===== config.mk =====
export PLATFORM = asap7
export DESIGN_NAME = wb_arbiter
export DESIGN_NICKNAME = d
export VERILOG_FILES = /design/src/rtl/wb_arbiter.sv
export SDC_FILE = /design/constraint.sdc
export NUM_CORES = 1
export LEC_CHECK = 0
export BUFFER_PORTS_ARGS = -buffer_cell BUFx2_ASAP7_75t_R
export CORE_ASPECT_RATIO = 0.6
export CORE_MARGIN = 1.5
export CORE_UTILIZATION = 50
export CORNER = TC
export DETAILED_ROUTE_END_ITERATION = 10
export PLACE_DENSITY = 0.76
export SLEW_MARGIN = 5
export SYNTH_ARGS = -nofsm -noshare
export SYNTH_HDL_FRONTEND = slang
export SYNTH_SLANG_ARGS = --single-unit

===== constraint.sdc =====
# times in ps, capacitances in fF
create_clock -name clk -period 840 [get_ports clk]
set_input_delay 84 -clock clk [delete_from_list [all_inputs] [get_ports clk]]
set_output_delay 84 -clock clk [all_outputs]
set_load 2 [all_outputs]

===== src/rtl/wb_arbiter.sv =====
// wb_arbiter: shares the register-file write port between the in-order
// write-back stage (P) and a long-latency result FIFO (F).
//
// Ports:
//   clk, reset           clock, synchronous active-high reset
//   halted               pipeline frozen this cycle
//   rd_valid_w/rd_w/reg_d_w   W-stage register write
//   lr_valid/lr_rd/lr_data    long-latency result offer; lr_ready accepts it
//   rs1_d, rs2_d         decode sources; lr_hazard flags a pending FIFO write
//   we/wa/wd             register-file write port
//   wb_stall             pipeline write denied; pipeline must freeze
//
// Optional feature macro: WB_BYPASS_EN -- when the FIFO is empty and the
// pipeline is idle, an accepted result is written in its accept cycle
// instead of being queued.
module wb_arbiter #(
    parameter int DEPTH   = 2,
    parameter int AGE_MAX = 4
) (
    input  logic        clk,
    input  logic        reset,
    input  logic        halted,
    input  logic        rd_valid_w,
    input  logic [4:0]  rd_w,
    input  logic [31:0] reg_d_w,
    input  logic        lr_valid,
    input  logic [4:0]  lr_rd,
    input  logic [31:0] lr_data,
    output logic        lr_ready,
    input  logic [4:0]  rs1_d,
    input  logic [4:0]  rs2_d,
    output logic        lr_hazard,
    output logic        we,
    output logic [4:0]  wa,
    output logic [31:0] wd,
    output logic        wb_stall
);
    localparam int PW = (DEPTH > 1) ? $clog2(DEPTH) : 1;
    localparam int CW = $clog2(DEPTH + 1);
    localparam int AW = $clog2(AGE_MAX + 1);

    typedef struct packed {
        logic        vld;
        logic [4:0]  rd;
        logic [31:0] data;
    } lr_entry_t;

    lr_entry_t       fifo [DEPTH];
    logic [PW-1:0]   head, tail;
    logic [CW-1:0]   count;
    logic [AW-1:0]   age;

    logic p_req, f_req, full, age_max, waw, hit;
    logic enq, bypass, push, pop, grant_f, grant_p;

    assign p_req   = rd_valid_w && (rd_w != 5'd0);
    assign f_req   = (count != '0);
    assign full    = (count == CW'(DEPTH));
    assign age_max = (age == AW'(AGE_MAX));

    assign lr_ready = !full && !reset;
    // x0 results complete the handshake but are never stored or written.
    assign enq      = lr_valid && lr_ready && (lr_rd != 5'd0);

    // Entries never hold rd=0, so only the decode side needs the x0 guard.
    always_comb begin
        waw = 1'b0;
        hit = 1'b0;
        for (int i = 0; i < DEPTH; i++) begin
            if (fifo[i].vld && fifo[i].rd == rd_w) waw = 1'b1;
            if (fifo[i].vld && ((rs1_d != 5'd0 && fifo[i].rd == rs1_d) ||
                                (rs2_d != 5'd0 && fifo[i].rd == rs2_d)))
                hit = 1'b1;
        end
        waw = waw && p_req;
    end

    assign lr_hazard = hit && !reset;

    // The head must win when the pipeline cannot be allowed past it:
    // full queue, older pending write to the same register, starvation,
    // or a frozen pipeline that will replay its write anyway.
    assign grant_f = f_req && (full || waw || age_max || halted || !p_req);
    assign grant_p = p_req && !grant_f;

`ifdef WB_BYPASS_EN
    assign bypass = enq && !f_req && !p_req;
`else
    assign bypass = 1'b0;
`endif

    assign push = enq && !bypass;
    assign pop  = grant_f && !reset;

    always_comb begin
        we = 1'b0;
        wa = 5'd0;
        wd = 32'd0;
        if (!reset) begin
            if (grant_f) begin
                we = 1'b1;
                wa = fifo[head].rd;
                wd = fifo[head].data;
            end else if (grant_p) begin
                we = 1'b1;
                wa = rd_w;
                wd = reg_d_w;
            end else if (bypass) begin
                we = 1'b1;
                wa = lr_rd;
                wd = lr_data;
            end
        end
    end

    assign wb_stall = !reset && p_req && grant_f && !halted;

    always_ff @(posedge clk) begin
        if (reset) begin
            head  <= '0;
            tail  <= '0;
            count <= '0;
            age   <= '0;
            for (int i = 0; i < DEPTH; i++) fifo[i] <= '0;
        end else begin
            // push and pop never touch the same slot: pop needs count>0,
            // push needs count<DEPTH, so head != tail whenever both fire.
            if (push) begin
                fifo[tail] <= '{vld: 1'b1, rd: lr_rd, data: lr_data};
                tail       <= tail + PW'(1);
            end
            if (pop) begin
                fifo[head].vld <= 1'b0;
                head           <= head + PW'(1);
            end
            unique case ({push, pop})
                2'b10:   count <= count + CW'(1);
                2'b01:   count <= count - CW'(1);
                default: count <= count;
            endcase
            if (pop || !f_req)
                age <= '0;
            else if (grant_p && !age_max)
                age <= age + AW'(1);
        end
    end
endmodule


==> results of run 1 <==
routing by layer:
metal	wire (microns)	global-route usage (%)	vias to the layer above
M1	-	-	2015
M2	643	19.6	2699
M3	610	13.9	312
M4	177	3.84	69
M5	75	2.52	0
M6	0	0	0
M7	0	0	-
Yosys cell counts:
cell type and n:
AND2x2 7, AND3x1 8, AND4x1 4, AND4x2 1, AND5x1 1, AO21x1 9
AO21x2 30, AO22x1 1, AO22x2 1, AOI21x1 3, AOI221x1 1, BUFx12f 2
BUFx2 22, BUFx3 9, BUFx6f 10, BUFx8 1, DFFHQNx1 84, INVx1 46
NAND2x1 40, NAND2x2 1, NAND3x1 1, NOR2x1 3, NOR2x2 1, OA211x2 38
OA21x2 83, OAI21x1 77, OR2x2 4, OR3x1 1, OR3x2 1, OR5x1 4
XNOR2x2 6, XOR2x2 27
power groups by stage:
stage	Sequential, mW	Clock, mW	Combinational, mW
4_1_cts	0.183	0.0711	0.177
3_3_place_gp	0.187	0	0.173
6_report	0.183	0.0704	0.176
3_5_place_dp	0.188	0	0.176
2_1_floorplan	0.178	0	0.158
5_1_grt	0.185	0.0740	0.185
stage by stage:
stage / power, mW / setup WS, ps / std cells / util [%] / hold slack [ps]
after CTS: 0.430 / 319 / 698 / 58.1 / 40.7
final: 0.429 / 315 / 698 / 58.1 / 42.3
after floorplan: 0.336 / 460 / 527 / - / 65.1
after global placement: 0.361 / 357 / 682 / 56.9 / 66.8
after global routing: 0.444 / 297 / 698 / 58.1 / 38.5
after detailed placement: 0.364 / 352 / 682 / 56.9 / 67.4
layout by cell type, fill, tap and decap left out, drive strengths merged, types with 8 or more instances in the layout:
cell type  instances
OA211             38
OA21              83
DFFHQN            84
AO21              39
BUF              146
INV               49
XOR2              27
OAI21             77
AND3               8
NAND2             41
how the worst min path moves through the flow:
stage / from / to / cells after the start
after global routing: lr_data[5] / fifo[1][5] / 2
after floorplan: fifo[1][0] / fifo[1][0] / 2
after global placement: fifo[1][1] / fifo[1][1] / 2
after detailed placement: fifo[1][18] / fifo[1][18] / 2
after CTS: lr_data[5] / fifo[0][5] / 2
final: lr_data[5] / fifo[0][5] / 2
registers in the layout, summed over array words and instances, names as in the netlist, named ones only:
name	cells
fifo	76
age	3
count	2
head	1
tail	1
cell families after synthesis:
kind of cell | share of synthesized area (%)
AOI/OAI and AO/OA | 37.9
xor gates and xnor gates | 7.55
buffers and inverters | 9.36
DFF | 34.9
and+or+nand+nor | 10.2
worst max-delay path, cell delays in order, from the launching register on:
cell	delay, ps
DFFHQNx1	82
XOR2x2	45
AND4x2	34
AO22x2	32
OA21x2	37
NOR2x2	55
AO21x2	49
BUFx2	23
cell type report:
class,instances,area [sq um],area share [%]
clock buffer,13,1.43,1.81
inverter,46,2.01,2.55
sequential,84,24.5,31.1
multi-input combinational,353,39.0,49.5
clock inverter,3,0.219,0.277
timing repair buffer,133,9.77,12.4
tap,66,1.92,2.44
==> Implementation_results.wiki, run 1 <==
{| class="wikitable"
! Metric !! Value
|-
| Sinks on Clock Net || 84
|-
| Yosys top cell by area || DFFHQNx1
|-
| Root Buffer Master || BUFx4
|-
| Clock skew after layout || 5.26 ps
|-
| Min Tclk post-route || 525 ps
|-
| Unrepaired setup endpoints after global routing || no
|-
| Number of global-route vias before repair || 4812
|-
| Clock slew seen by the registers of the worst setup and hold paths || 27 ps
|-
| Residual overflow from global routing || 0
|-
| Class of the most critical setup path || flop to output pin
|-
| Worst vdd ir || 0.00195 V
|-
| Cell area power density || 5440 mW/mm^2
|-
| Largest net degree at the start of global routing || 51
|-
| Total negative setup slack || 0 ps
|-
| X dimension of the die || 18.3 microns
|-
| Top-level I/O count || 130
|-
| Worst R2R Path Depth || 6
|-
| Power share of the clock group || 16.4%
|-
| Critical-path maximum fanout || 37
|-
| Required time at the worst-slack endpoint || 756 ps
|-
| First-pass iteration count of the detailed router || 3
|-
| Placeable core region || 136 sq um
|-
| Placer's final routability congestion estimate || 0.528
|-
| Number of routed nets with antenna violations || 0
|-
| Part of the total power dissipated in combinational logic || 41.0%
|-
| DRT iter0 DRCs || 88
|-
| Switching power summed over all nets || 0.145 mW
|-
| Count of antenna diodes in the layout || 0
|-
| Total detailed-routing wirelength || 1510 microns
|-
| Synthesis-stage register bit count || 84
|-
| Total DRC errors in the routed layout || 0
|-
| Fraction of final layout cells sized beyond drive strength 1 || 55.4%
|-
| F_max || 1900 MHz
|-
| Max-slew violation total from the final report || 0
|-
| Syn nets || 616
|-
| Top cells by area in the synthesized netlist || DFFHQNx1 35%, OAI21x1 13%, OA21x2 12%
|-
| # fillers || 711
|-
| Max Root-Sink Buffers || 2
|-
| Crit path from || fifo[0][33]
|-
| Relative slew margins || 27.0%
|-
| Mean area per synthesized cell || 0.133 sq um
|-
| Launch point of the worst reg-to-reg path || count[0]
|-
| Avg WL per Cell || 2.16 microns
|-
| Leakage component of the power || 74.2 nW
|-
| CTS hold repair buffers || 0
|-
| Instance area after placement || 77.2 sq um
|-
| Via count || 5095
|-
| H-Tree Depth || 3
|-
| CP endpoint || wa[2]
|-
| TritonCTS clock tree || built
|-
| Power Internal || 0.284 mW
|-
| Synth-to-layout area growth || 12.6%
|-
| Post-synthesis cell count || 527
|-
| Setup Buffers After CTS || 0
|-
| Setup slack on the worst flop-to-flop path || 406 ps
|-
| Category of the worst setup path capture point || output pin
|-
| Cell area after layout || 78.9 sq um
|-
| Max_cap viols || 0
|-
| Distinct cells, synth || 32
|-
| Total track usage || 8.11%
|-
| Worst r2r dst || fifo[0][37]
|-
| Share of the cycle needed by the critical path after routing || 62.5%
|-
| Height of the chip || 12.2 microns
|-
| Top cell type's share of synthesized area || 34.9%
|-
| Worst Tran Pin Value || 233 ps
|-
| Insertion delay of the later-clocked pin in the worst-skew pair || 63 ps
|-
| Fraction of power spent switching nets || 33.7%
|-
| Count of instances resized after the clock tree is built || 0
|-
| Startpoint kind of the worst setup timing path || flop
|-
| Combined area of all synthesized cells || 70.1 sq um
|-
| Initial Utilization || 51.7%
|-
| Wire length of the first global-routing pass || 2400 microns
|-
| Arrival time of the worst setup path || 441 ps
|-
| Row count || 33
|-
| Sequential fraction of the synthesis area || 34.9%
|-
| Run status || complete, no violations
|-
| Setup violation total in the final timing report || 0
|-
| Yosys warning total || 1
|-
| DIE AREA || 223 sq um
|-
| Number of port buffers || 129
|-
| Average via count per standard cell || 7.30
|-
| Post-DP HPWL || 1150 microns
|-
| Flop pwr share || 42.6%
|-
| Final hold violation count || 0
|-
| Net count reported at finish || 716
|-
| Class of the tightest hold or removal check || input pin to flop
|-
| Inserted Clock Buffers || 9
|}
(Power assumes the default switching activity.)
==> run 2, diff against run 1 <==
clock period = 497 ps   (was 840 ps; I/O delays follow)
==> run 2 against run 1 <==
Compared with the run above:
- wire length stayed put
- utilization is 1.0 points higher
- sequential share of layout area is 0.53 points lower
- global-route usage is 0.064 points lower
- sequential cell count stayed put
- count of clock-buffer cells in the layout is 3 higher
- sequential power is 64% higher
- critical path type unchanged
- largest cell class unchanged
==> Implementation_results.wiki, run 2 (same netlist as run 1, synthesis figures left out) <==
{| class="wikitable"
! Metric !! Value
|-
| DIE AREA || 223 sq um (unchanged)
|-
| Critical-path maximum fanout || 37 (unchanged)
|-
| Max Root-Sink Buffers || 2 (unchanged)
|-
| Placeable core region || 136 sq um (unchanged)
|-
| Total DRC errors in the routed layout || 0 (unchanged)
|-
| Max_cap viols || 0 (unchanged)
|-
| X dimension of the die || 18.3 microns (unchanged)
|-
| Row count || 33 (unchanged)
|-
| Inserted Clock Buffers || 9 (unchanged)
|-
| Count of antenna diodes in the layout || 0 (unchanged)
|-
| Unrepaired setup endpoints after global routing || no
|-
| Number of global-route vias before repair || 4729 (-1.7%)
|-
| Total routed wire length on the M2 layer || 656 microns (+2.0%)
|-
| Initial Utilization || 51.7% (unchanged)
|-
| Count of instances resized after the clock tree is built || 0 (unchanged)
|-
| F_max || 2070 MHz
|-
| Sinks on Clock Net || 84 (unchanged)
|-
| Category of the worst setup path capture point || output pin
|-
| Storage cell area || 24.5 sq um (unchanged)
|-
| Hold Slack || 6.11 ps (-36.2 ps)
|-
| Relative slew margins || 39.6% (+13 points)
|-
| Instance area after placement || 77.7 sq um (+0.53%)
|-
| Cell area power density || 9610 mW/mm^2 (+77%)
|-
| TritonCTS clock tree || built
|-
| CTS hold repair buffers || 0 (unchanged)
|-
| Multi-input combinational cell area || 39.2 sq um (+0.37%)
|-
| Net count reported at finish || 719 (+0.42%)
|-
| Cell area after layout || 80.3 sq um (+1.7%)
|-
| Total negative setup slack || 0 ps (unchanged)
|-
| Most common cell after layout, fill and taps aside || BUFx2
|-
| Wire length of the first global-routing pass || 2370 microns (-0.96%)
|-
| Minimum setup slack in the final design || 15.0 ps (-300 ps)
|-
| Placer's final routability congestion estimate || 0.522 (-1.1%)
|-
| Number of port buffers || 129 (unchanged)
|-
| Required time at the worst-slack endpoint || 447 ps (-309 ps)
|-
| Top register by number of flip-flops || fifo
|-
| Residual overflow from global routing || 0 (unchanged)
|-
| Arrival time of the worst setup path || 432 ps (-9 ps)
|-
| # fillers || 685 (-3.7%)
|-
| First-pass iteration count of the detailed router || 3 (unchanged)
|-
| Share of the cycle needed by the critical path after routing || 97.0%
|-
| Startpoint kind of the worst setup timing path || flop
|-
| Class of the tightest hold or removal check || input pin to flop
|-
| Avg WL per Cell || 2.15 microns (-0.43%)
|-
| Min Tclk post-route || 482 ps
|-
| Length of routed M3 wiring || 614 microns (+0.66%)
|-
| DRT iter0 DRCs || 142 (+61%)
|-
| Number of routed nets with antenna violations || 0 (unchanged)
|-
| Insertion delay of the later-clocked pin in the worst-skew pair || 65 ps (about the same)
|-
| Setup violation total in the final timing report || 0 (unchanged)
|-
| Average via count per standard cell || 7.29 (-0.12%)
|-
| Largest registers ranked by flip-flop count || fifo (76), age (3), count (2)
|-
| Final hold violation count || 0 (unchanged)
|-
| Height of the chip || 12.2 microns (unchanged)
|-
| Max-slew violation total from the final report || 0 (unchanged)
|-
| Run status || complete, no violations
|-
| Top-level I/O count || 130 (unchanged)
|-
| Setup Buffers After CTS || 0 (unchanged)
|-
| Clock slew seen by the registers of the worst setup and hold paths || 26 ps (about the same)
|-
| Leakage component of the power || 76.6 nW (+3.3%)
|-
| Worst vdd ir || 0.00259 V (+33%)
|-
| Total detailed-routing wirelength || 1510 microns (unchanged)
|-
| Fraction of final layout cells sized beyond drive strength 1 || 55.6% (+0.21 points)
|-
| Max reg flops || 76 (unchanged)
|-
| Synth-to-layout area growth || 14.5%
|-
| Via count || 5111 (+0.31%)
|-
| Worst Tran Pin Value || 193 ps (-40.2 ps)
|-
| Post-place setup slack || 87.7 ps (-264 ps)
|-
| Total track usage || 8.05% (-0.064 points)
|-
| Post-DP HPWL || 1100 microns (-4.0%)
|-
| Clock skew after layout || 5.32 ps (+0.0545 ps)
|-
| Largest net degree at the start of global routing || 79 (+55%)
|-
| Fraction of the core area covered by cells at the end of the flow || 59.2% (+1.0 points)
|-
| H-Tree Depth || 3 (unchanged)
|-
| Class of the most critical setup path || flop to output pin
|-
| Leading cell types in the layout, fill and taps excluded || 130 x BUFx2, 83 x OA21x2, 83 x DFFHQNx1
|-
| Detailed-routed wire length on M4 || 167 microns (-5.6%)
|-
| Root Buffer Master || BUFx4
|}
-- run 2: worst paths after layout --
check                   start     endpoint  slack [ps]  cells past startpoint
setup reg to reg     count[0]  fifo[1][24]         144                      6
hold / removal     lr_data[1]   fifo[0][1]           6                      2
setup / recovery  fifo[1][35]        wa[0]          15                      7
hold reg to reg   fifo[1][22]  fifo[1][22]          66                      2
-- run 2: per-stage QoR --
step                total power, mW  instances
floorplan                     0.568        527
global placement              0.610        684
detailed placement            0.614        684
CTS                           0.771        700
global route                  0.797        701
finish                        0.771        701
-- run 2: layout make-up --
type | instances | share of cell area [%]
clock buffer | 16 | 3.07
inverter | 46 | 2.51
multi-input combinational | 354 | 48.8
sequential | 84 | 30.5
tap | 66 | 2.40
timing repair buffer | 135 | 12.7
-- run 2: routing by layer --
metal  share of wire [%]  vias up  track usage (%)
M7                     0        -                0
M6                     0        0                0
M5                   4.6        0             2.38
M4                    11       69             3.70
M3                    41      309             13.5
M2                    44     2711             20.1
M1                     -     2022                -
-- run 2: where the power goes --
part	leakage, nW	internal [mW]	switching, mW	total [mW]
combinational	54.3	0.166	0.141	0.307
clock	3.39	0.0968	0.0674	0.164
sequential	18.9	0.262	0.0381	0.300
-- run 2: worst max-delay path: stages, from the launching register on --
cell and delay, ps:
DFFHQNx1 79, XOR2x2 40, AND5x1 23, AO22x2 35, OA21x2 59, OA211x2 65, AO21x2 27, BUFx2 22
